<file path="src/rtl/am_demod_if.sv">
`default_nettype none
// ============================================================================
//  Module      : am_demod_if
//  Description : Sample-in / envelope-out bundle for the coherent AM
//                demodulator.
//                master : sample source and envelope consumer
//                slave  : am_demod
//  Signals     : in_valid   sample strobe (source -> demod)
//                sin_s      modulated sample, offset binary
//                sin_c      reference carrier sample, offset binary
//                env_out    decimated envelope, unsigned
//                env_valid  one-cycle strobe on env_out update
//                env_peak   per-frame envelope maximum (peak build only)
//                peak_valid one-cycle strobe on env_peak update
//  Revision    : 1.0  initial release
// ============================================================================
interface am_demod_if;
  logic       in_valid;
  logic [7:0] sin_s;
  logic [7:0] sin_c;
  logic [7:0] env_out;
  logic       env_valid;
  logic [7:0] env_peak;
  logic       peak_valid;

  modport master (
    output in_valid, sin_s, sin_c,
    input  env_out, env_valid, env_peak, peak_valid
  );

  modport slave (
    input  in_valid, sin_s, sin_c,
    output env_out, env_valid, env_peak, peak_valid
  );
endinterface
`default_nettype wire

</file>
<file path="src/rtl/am_demod.sv">
`default_nettype none
// ============================================================================
//  Module      : am_demod
//  Description : Coherent AM demodulator. Multiplies the modulated sample by
//                the reference carrier, integrates 2^LOG2_N products, dumps
//                the scaled and saturated average as an 8-bit envelope.
//                Optional per-frame peak tracking when AM_DEMOD_PEAK_EN is
//                defined; otherwise env_peak / peak_valid are tied to 0.
//  Ports       : clk      system clock, rising edge
//                rst      asynchronous active-high reset
//                dmd_io   am_demod_if.slave (samples in, envelope out)
//  Parameters  : LOG2_N     log2 of samples per output (1..10)
//                OUT_SHIFT  arithmetic right shift of the 16-bit average
//                LOG2_FRAME log2 of outputs per peak frame
//  Revision    : 1.0  initial release
// ============================================================================
module am_demod #(
  parameter int LOG2_N     = 5,
  parameter int OUT_SHIFT  = 6,
  parameter int LOG2_FRAME = 4
) (
  input  logic       clk,
  input  logic       rst,
  am_demod_if.slave  dmd_io
);

  localparam int              c_ACC_W    = 16 + LOG2_N;
  localparam logic [LOG2_N-1:0] c_CNT_LAST = '1;

  if (LOG2_N < 1 || LOG2_N > 10 || LOG2_FRAME < 1) begin : g_param_check
    $error("am_demod: LOG2_N must be 1..10 and LOG2_FRAME >= 1");
  end

  // Stage 1: offset binary -> two's complement (flip the MSB)
  logic signed [7:0]         s1_q, c1_q;
  logic                      v1_q, v2_q;
  // Stage 2: product, range -16256..16384 fits 16 bits signed
  logic signed [15:0]        prod_q;
  // Stage 3: integrate and dump
  logic signed [c_ACC_W-1:0] acc_q, acc_d;
  logic [LOG2_N-1:0]         cnt_q, cnt_d;
  logic [7:0]                env_q, env_d;
  logic                      env_valid_q, env_valid_d;

  logic signed [c_ACC_W-1:0] sum;
  logic signed [15:0]        avg;
  logic signed [15:0]        sh;

  always_ff @(posedge clk or posedge rst) begin
    if (rst) begin
      s1_q   <= '0;
      c1_q   <= '0;
      v1_q   <= 1'b0;
      v2_q   <= 1'b0;
      prod_q <= '0;
    end else begin
      if (dmd_io.in_valid) begin
        s1_q <= {~dmd_io.sin_s[7], dmd_io.sin_s[6:0]};
        c1_q <= {~dmd_io.sin_c[7], dmd_io.sin_c[6:0]};
      end
      v1_q   <= dmd_io.in_valid;
      v2_q   <= v1_q;
      prod_q <= s1_q * c1_q;
    end
  end

  always_comb begin
    acc_d       = acc_q;
    cnt_d       = cnt_q;
    env_d       = env_q;
    env_valid_d = 1'b0;
    sum         = acc_q + prod_q;
    // Average of the frame, then output scaling; both arithmetic shifts
    avg         = 16'(sum >>> LOG2_N);
    sh          = avg >>> OUT_SHIFT;
    if (v2_q) begin
      if (cnt_q == c_CNT_LAST) begin
        acc_d       = '0;
        cnt_d       = '0;
        env_valid_d = 1'b1;
        if (sh[15])
          env_d = 8'd0;
        else if (|sh[14:8])
          env_d = 8'd255;
        else
          env_d = sh[7:0];
      end else begin
        acc_d = sum;
        cnt_d = cnt_q + 1'b1;
      end
    end
  end

  always_ff @(posedge clk or posedge rst) begin
    if (rst) begin
      acc_q       <= '0;
      cnt_q       <= '0;
      env_q       <= '0;
      env_valid_q <= 1'b0;
    end else begin
      acc_q       <= acc_d;
      cnt_q       <= cnt_d;
      env_q       <= env_d;
      env_valid_q <= env_valid_d;
    end
  end

  assign dmd_io.env_out   = env_q;
  assign dmd_io.env_valid = env_valid_q;

`ifdef AM_DEMOD_PEAK_EN
  localparam logic [LOG2_FRAME-1:0] c_FRAME_LAST = '1;

  logic [LOG2_FRAME-1:0] frame_cnt_q;
  logic [7:0]            run_max_q;
  logic [7:0]            peak_q;
  logic                  peak_valid_q;
  logic [7:0]            new_max;

  // Running max including the envelope value just presented
  assign new_max = (env_q > run_max_q) ? env_q : run_max_q;

  always_ff @(posedge clk or posedge rst) begin
    if (rst) begin
      frame_cnt_q  <= '0;
      run_max_q    <= '0;
      peak_q       <= '0;
      peak_valid_q <= 1'b0;
    end else begin
      peak_valid_q <= 1'b0;
      if (env_valid_q) begin
        if (frame_cnt_q == c_FRAME_LAST) begin
          frame_cnt_q  <= '0;
          run_max_q    <= '0;
          peak_q       <= new_max;
          peak_valid_q <= 1'b1;
        end else begin
          frame_cnt_q <= frame_cnt_q + 1'b1;
          run_max_q   <= new_max;
        end
      end
    end
  end

  assign dmd_io.env_peak   = peak_q;
  assign dmd_io.peak_valid = peak_valid_q;
`else
  assign dmd_io.env_peak   = 8'd0;
  assign dmd_io.peak_valid = 1'b0;
`endif

endmodule
`default_nettype wire

</file>
<file path="src/flat_wrapper.sv">
// flat-port wrapper written by rule: the top's interface ports become plain ports
module am_demod_flat 
#(
  parameter int LOG2_N     = 5,
  parameter int OUT_SHIFT  = 6,
  parameter int LOG2_FRAME = 4
)
  (clk, rst, dmd_io_in_valid, dmd_io_sin_s, dmd_io_sin_c, dmd_io_env_out, dmd_io_env_valid, dmd_io_env_peak, dmd_io_peak_valid);
  am_demod_if dmd_io_i ();
  input  logic clk;
  input  logic rst;
  input wire logic [$bits(dmd_io_i.in_valid)-1:0] dmd_io_in_valid;
  input wire logic [$bits(dmd_io_i.sin_s)-1:0] dmd_io_sin_s;
  input wire logic [$bits(dmd_io_i.sin_c)-1:0] dmd_io_sin_c;
  output wire logic [$bits(dmd_io_i.env_out)-1:0] dmd_io_env_out;
  output wire logic [$bits(dmd_io_i.env_valid)-1:0] dmd_io_env_valid;
  output wire logic [$bits(dmd_io_i.env_peak)-1:0] dmd_io_env_peak;
  output wire logic [$bits(dmd_io_i.peak_valid)-1:0] dmd_io_peak_valid;
  assign dmd_io_i.in_valid = dmd_io_in_valid;
  assign dmd_io_i.sin_s = dmd_io_sin_s;
  assign dmd_io_i.sin_c = dmd_io_sin_c;
  assign dmd_io_env_out = dmd_io_i.env_out;
  assign dmd_io_env_valid = dmd_io_i.env_valid;
  assign dmd_io_env_peak = dmd_io_i.env_peak;
  assign dmd_io_peak_valid = dmd_io_i.peak_valid;
  am_demod #(.LOG2_N(LOG2_N), .OUT_SHIFT(OUT_SHIFT), .LOG2_FRAME(LOG2_FRAME)) u_core (.clk(clk), .rst(rst), .dmd_io(dmd_io_i));
endmodule
</file>
<file path="config.mk">
export PLATFORM = ihp-sg13g2
export DESIGN_NAME = am_demod_flat
export DESIGN_NICKNAME = d
export VERILOG_FILES = /design/src/rtl/am_demod_if.sv /design/src/rtl/am_demod.sv /design/src/flat_wrapper.sv
export SDC_FILE = /design/constraint.sdc
export NUM_CORES = 1
export LEC_CHECK = 0
export ABC_AREA = 1
export BUFFER_PORTS_ARGS = -buffer_cell sg13g2_buf_2
export CORE_ASPECT_RATIO = 0.7
export CORE_UTILIZATION = 50
export DETAILED_ROUTE_END_ITERATION = 10
export GPL_TIMING_DRIVEN = 0
export MAX_ROUTING_LAYER = Metal4
export PLACE_DENSITY = 0.74
export SYNTH_ARGS = -nofsm -noshare
export SYNTH_HDL_FRONTEND = slang
export SYNTH_SLANG_ARGS = --single-unit
</file>
<file path="constraint.sdc">
create_clock -name clk -period 3.1 [get_ports clk]
set_input_delay 0.155 -clock clk [delete_from_list [all_inputs] [get_ports clk]]
set_output_delay 0.155 -clock clk [all_outputs]
set_load 0.01 [all_outputs]
</file>
==> qor.yml, run 1 <==
run_status:
  outcome: "complete, but fails checks"
  failed_checks: "max-fanout violations"
synth:
  synth_simple_gate_area_share_pct: 29.5
  synth-seq-cells: 69
  synth_area_per_cell_um2: 12.8
  yosysMostFrequentCell: "nand2_1"
  syn_area_um2: 10800
  synth_mux_area_share_pct: 1.18
  synth_ff_type: "dfrbpq_1"
  yosysTopAreaCellShare_pct: 31.4
  synth-compound-area-share_pct: 10.4
  ys_seq_area_share_pct: 31.4
  synth_commonest_cells: "205 x nand2_1, 82 x inv_1, 78 x xnor2_1"
  synth_comb_area_leader: "simple AND/OR/NAND/NOR gates"
  ys_types: 32
  synthXorXnorAreaFrac_pct: 18.1
  netlist_instances: 843
  ys_warn_count: 1
  yosys-top-cells-area: "dfrbpq_1 31%, nand2_1 14%, xnor2_1 11%"
  synth_area_leader_cell: "dfrbpq_1"
cts:
  clock_latency_ns: 0.29
  post_cts.repair.setup_buffers: 0
  path_clk_slew_ns: 0.03
  cts.sinks: 69
  post_cts_resize_count: 0
  cts-buffers-inserted: 17
  clk_path_buf_depth: 2
  cts_tree: "done"
  root_buffer: "buf_8"
  cts_max_level: 4
route:
  postRouteAntennaNets: 0
  wl_metal2_mm: 9.04
  wl_mm: 18.4
  firstDrtPassIters: 7
  wl_metal3_mm: 8.79
  avgRoutedWirePerCell_um: 19.6
  dr_wl_metal4_um: 596
  dr_total_vias: 5186
  dr.first_iter.drc_count: 198
  drt-vias-per-instance: 5.51
  drc: 0
finish:
  nNetsFinal: 952
  antennaDiodeCount: 0
  design_area_um2: 12200
  num-fill-cells: 1185
  multi_input_area_um2: 6360
  drive_above_1_share_pct: 10.9
  area_growth_pct: 13.0
  final-seq-area_um2: 3380
grt:
  grt.total_usage_pct: 10.9
  grt_pass1_vias: 5444
  grt-ovfl-total: 0
  grt_max_degree: 17
  grt_pass1_wl_mm: 30.7
  antenna_found_initial: 0
timing:
  period_share_pct: 89.0
  drv_fanout: 1
  finClkSkew_ns: 0.00988
  tightest_slew_ns: 0.264
  hold_viol: 0
  max_freq_ghz: 0.362
  final.setup.tns_ns: 0
  drv_slew: 0
  setup_violations: 0
  period_needed_ns: 2.76
  grt_setup_unrepaired: "false"
  slew_headroom_pct: 89.5
placement:
  post_dp_cell_area_um2: 11300
  numPortBuffers: 27
  dp_hpwl_mm: 14.7
  gp_congestion: 0.591
floorplanning:
  num_io_pins: 37
  coreArea_um2: 21100
  die_x_um: 210
  rows: 32
  die_area_um2: 33200
  tapCellCount: 0
  start_util_pct: 50.9
  fp.dieH_um: 158
worst_setup_path:
  r2r_cells: 25
  worstSetupStartpointType: "register"
  reg2reg_slack_ns: 0.34
  crit_arrival_ns: 2.94
  worstSetupEndpointType: "register"
  crit_type: "register to register"
  required_ns: 3.28
  cp_max_fo: 8
pwr:
  power.leakage_uw: 0.637
  power.ir.vdd_worst_mv: 8.05
  power_density_nw_per_um2: 465
min_path:
  hold_depth: 3
  hold_path.class: "input port to register"
flow_run:
  max_cap_viol_count: 0
## critical path, cell delays in order, from the launching register on
cell and delay, ns:
dfrbpq_1 0.19, buf_8 0.08, buf_1 0.18, nand2_2 0.14, xor2_1 0.17, a21oi_2 0.10
xnor2_1 0.13, xor2_1 0.19, xnor2_1 0.15, xnor2_1 0.19, xor2_1 0.18, nand2_2 0.06
nand2_2 0.04, xnor2_1 0.13, nand2_2 0.08, nand2_2 0.05, nand2_2 0.05, nand2_2 0.05
nand2_2 0.05, nand2_2 0.05, nand2_2 0.05, nand3_1 0.06, nand3_1 0.14, nand2_2 0.07
nand2b_2 0.05, nand2_2 0.03
## routing by layer
metal   part of all wire (%)  global-route usage [%]
Metal5                     0                       -
Metal4                   3.2                  0.0701
Metal3                    48                    13.6
Metal2                    49                    18.1
## final timing paths
| check | endpoint | startpoint |
|---|---|---|
| max in group asynchronous | u_core.prod_q[10] | rst |
| min in group asynchronous | u_core.c1_q[0] | rst |
| max | u_core.prod_q[14] | u_core.c1_q[6] |
| min reg2reg | u_core.v2_q | u_core.v1_q |
| max reg2reg | u_core.prod_q[14] | u_core.c1_q[6] |
| min | u_core.c1_q[5] | dmd_io_sin_c[5] |
## cell families after synthesis
| family | count (synthesis) |
|---|---|
| buffers and inverters | 121 |
| other | 1 |
| AND/OR/NAND/NOR | 394 |
| multiplexers | 7 |
| XOR/XNOR | 134 |
| AO/OA/AOI/OAI | 117 |
| flip-flops | 69 |
## state kept, by name, indices dropped and copies added, names as in the netlist, 5 cells and up
name,count
u_core.prod_q,16
u_core.s1_q,8
u_core.c1_q,8
u_core.acc_q,21
u_core.dmd_io.env_out,8
u_core.cnt_q,5
## layout by cell type, fill, tap and decap left out, types with 28 or more instances in the layout
| cell type | instances |
|---|---|
| inv_1 | 93 |
| nand3_1 | 39 |
| nand2_2 | 32 |
| buf_1 | 51 |
| a21oi_1 | 47 |
| o21ai_1 | 54 |
| dfrbpq_1 | 69 |
| xor2_1 | 56 |
| nor2_1 | 62 |
| nand2_1 | 205 |
| buf_2 | 28 |
| xnor2_1 | 78 |
## area by class of cell
type	instances	share of cell area, %
Buffer	36	4.26
Clock buffer	17	6.17
Clock inverter	11	0.493
Inverter	85	3.97
Multi-Input combinational cell	652	52.4
Sequential cell	69	27.8
Tie cell	9	0.538
Timing Repair Buffer	63	4.39
## timing repair
| item | 4_1_cts | 5_1_grt |
|---|---|---|
| hold buffers | 3 | 0 |
| hold endpoints to repair | 3 | 0 |
| endpoints found under the setup margin | 0 | 0 |
## where the power goes
| group | switching, uW | total, uW | internal, uW |
|---|---|---|---|
| logic | 1500 | 2690 | 1190 |
| registers | 134 | 1850 | 1710 |
| clock network | 335 | 1120 | 782 |
| total | 1970 | 5650 | 3680 |
## per-stage QoR
stage	hold slack, ns	worst slack, ns	utilization (%)	power (uW)	cells
detailed placement	0.189	0.361	53.4	4510	911
CTS	0.00712	0.348	57.5	5660	942
global route	0.0153	0.0315	57.5	6040	942
finish	0.0275	0.340	57.5	5650	942
global placement	0.184	0.626	52.3	4400	878
floorplan	0.184	0.821	-	4050	851
Power figures use the tool's default switching activity.
==> run 2: changes to the inputs <==
--- a/config.mk
+++ b/config.mk
@@ -7,7 +7,6 @@
 export LEC_CHECK = 0
 export ABC_AREA = 1
 export BUFFER_PORTS_ARGS = -buffer_cell sg13g2_buf_2
-export CORE_ASPECT_RATIO = 0.7
 export CORE_UTILIZATION = 50
 export DETAILED_ROUTE_END_ITERATION = 10
 export GPL_TIMING_DRIVEN = 0
==> constraint.sdc (replaced) <==
create_clock -name clk -period 3.1 [get_ports clk]
set_input_delay 0.31 -clock clk [delete_from_list [all_inputs] [get_ports clk]]
set_output_delay 0.31 -clock clk [all_outputs]
set_load 0.01 [all_outputs]
==> qor.yml, run 2 (same netlist as run 1, synthesis figures left out) <==
run_status:
  outcome: "complete, but fails checks"
  failed_checks: "max-fanout violations"
finish:
  nNetsFinal: 949  # -0.32%
  largest_register_ffs: 21  # unchanged
  drive_above_1_share_pct: 11.3  # +0.35 points
  reg.largest.list: "u_core.acc_q (21), u_core.prod_q (16)"
  fin_util_pct: 57.8  # +0.27 points
  antennaDiodeCount: 0  # unchanged
  layout_commonest_cell: "nand2_1"
  regMostFlops: "u_core.acc_q"
  most-common-layout-cells: "205 x nand2_1, 93 x inv_1, 78 x xnor2_1"
  area_growth_pct: 12.6
  final_cells: 939  # -0.32%
route:
  top_layer: "Metal4"
  postRouteAntennaNets: 0  # unchanged
  wl_metal3_mm: 7.20  # -18%
  drt-vias-per-instance: 5.42  # -1.6%
  dr_total_vias: 5085  # -1.9%
  avgRoutedWirePerCell_um: 18.7  # -4.4%
  drc: 0  # unchanged
  wl_metal2_mm: 9.53  # +5.4%
  wl_mm: 17.5  # -4.7%
  firstDrtPassIters: 4  # -3
  dr_wl_metal4_um: 820  # +38%
  dr.first_iter.drc_count: 210  # +6.1%
pwr:
  power_density_nw_per_um2: 463  # -0.38%
  seq_power_share_pct: 32.8  # +0.2 points
  clkPwrFrac_pct: 19.9  # about the same
  intPower_uw: 3680  # about the same
  sw_frac_of_total_pct: 34.4  # -0.47 points
  combPwrFrac_pct: 47.2  # -0.4 points
  power_switching_uw: 1930  # -2.1%
  power.ir.vdd_worst_mv: 14.3  # +77%
  power.leakage_uw: 0.629  # -1.3%
placement:
  dp_hpwl_mm: 13.9  # -5.5%
  numPortBuffers: 27  # unchanged
  dp_cells: 911  # unchanged
  gp_congestion: 0.592  # +0.17%
timing:
  drv_slew: 0  # unchanged
  max_freq_ghz: 0.370  # +2.2%
  period_share_pct: 87.1  # -1.9 points
  hold_viol: 0  # unchanged
  final.setup.tns_ns: 0  # unchanged
  grt_setup_unrepaired: "false"
  finClkSkew_ns: 0.0139  # +0.00406 ns
  slew_headroom_pct: 89.3  # -0.22 points
  period_needed_ns: 2.70  # -0.0587 ns
  tightest_slew_ns: 0.269  # +0.00548 ns
  setup_violations: 0  # unchanged
  fin_hold_ws_ns: 0.112  # +0.0841 ns
  drv_fanout: 1  # unchanged
floorplanning:
  rows: 38  # +19%
  num_io_pins: 37  # unchanged
  coreArea_um2: 21000  # -0.82%
  die_area_um2: 33000  # -0.49%
  fp.dieH_um: 182  # +15%
  tapCellCount: 0  # unchanged
  die_x_um: 182  # -14%
  start_util_pct: 51.3  # +0.42 points
cts:
  post_cts.repair.setup_buffers: 0  # unchanged
  cts.sinks: 69  # unchanged
  cts-buffers-inserted: 17  # unchanged
  cts_max_level: 4  # unchanged
  clock_latency_ns: 0.30  # about the same
  postCtsHoldBufs: 0  # -3
  root_buffer: "buf_8"
  path_clk_slew_ns: 0.03  # about the same
  post_cts_resize_count: 0  # unchanged
  clk_path_buf_depth: 2  # unchanged
  cts_tree: "done"
worst_setup_path:
  worstSetupStartpointType: "register"
  crit_arrival_ns: 2.87  # -0.07 ns
  crit_type: "register to register"
  cp_max_fo: 8  # unchanged
  required_ns: 3.27  # about the same
  worstSetupEndpointType: "register"
flow_run:
  max_cap_viol_count: 0  # unchanged
grt:
  grt_pass1_vias: 5120  # -6.0%
  antenna_found_initial: 0  # unchanged
  grt_max_degree: 17  # unchanged
  grt_pass1_wl_mm: 29.7  # -3.3%
  grt-ovfl-total: 0  # unchanged
  grt.total_usage_pct: 10.6  # -0.35 points
min_path:
  hold_path.class: "input port to register"
run 2: cell types whose count changed in the layout (fill, tap and decap cells not counted), sizes merged:
cell | before | now
dlygate4sd3 | 3 | 0
run 2: final timing paths:
kind / from / endpoint / slack, ns / depth (start not counted)
worst max-delay path: u_core.c1_q[7] / u_core.prod_q[14] / 0.40 / 21
worst min-delay path: dmd_io_in_valid / u_core.v1_q / 0.11 / 1
worst max register to register: u_core.c1_q[7] / u_core.prod_q[14] / 0.40 / 21
worst min register to register: u_core.v1_q / u_core.v2_q / 0.20 / 0
max in group asynchronous: rst / u_core.prod_q[0] / 2.12 / 5
min in group asynchronous: rst / u_core.s1_q[5] / 0.42 / 3
run 2: stage by stage:
stage	instance area, um^2	worst slack [ns]	total power (uW)
5_1_grt	12100	0.0163	6040
4_1_cts	12100	0.388	5630
2_1_floorplan	10800	0.821	4050
3_3_place_gp	11100	0.653	4380
3_5_place_dp	11300	0.425	4480
6_report	12100	0.399	5610
run 2: power groups by stage:
stage               registers (uW)  logic [uW]  clock network [uW]
finish                        1840        2650                1120
detailed placement            1850        2620                   0
CTS                           1840        2650                1140
floorplan                     1830        2230                   0
global route                  1870        2990                1180
global placement              1850        2530                   0
run 2: final cells by class:
| class | instances | area [um^2] |
|---|---|---|
| Multi-Input combinational cell | 652 | 6360 |
| Sequential cell | 69 | 3380 |
| Clock buffer | 17 | 749 |
| Tie cell | 9 | 65.3 |
| Clock inverter | 11 | 59.9 |
| Timing Repair Buffer | 60 | 490 |
| Inverter | 85 | 483 |
| Buffer | 36 | 517 |
| Fill cell | 1176 | 8850 |
run 2: critical path: stages (launching register included):
cell      delay, ns
dfrbpq_1       0.28
inv_4          0.06
buf_8          0.08
buf_1          0.13
nor2_1         0.09
xnor2_1        0.13
xnor2_1        0.14
xnor2_1        0.14
xor2_1         0.16
xor2_1         0.17
xor2_1         0.16
xor2_1         0.17
xor2_1         0.16
xor2_1         0.19
nand2_2        0.08
nand2_2        0.04
nand2_2        0.05
nand3_1        0.06
nand3_1        0.13
nand2_2        0.06
nand2b_2       0.05
nand2_2        0.03
run 2: metal layers:
metal | GRT usage (%) | up-vias
Metal2 | 19.9 | 2145
Metal4 | 0.163 | 0
Metal5 | - | -
Metal1 | - | 2850
Metal3 | 11.4 | 90
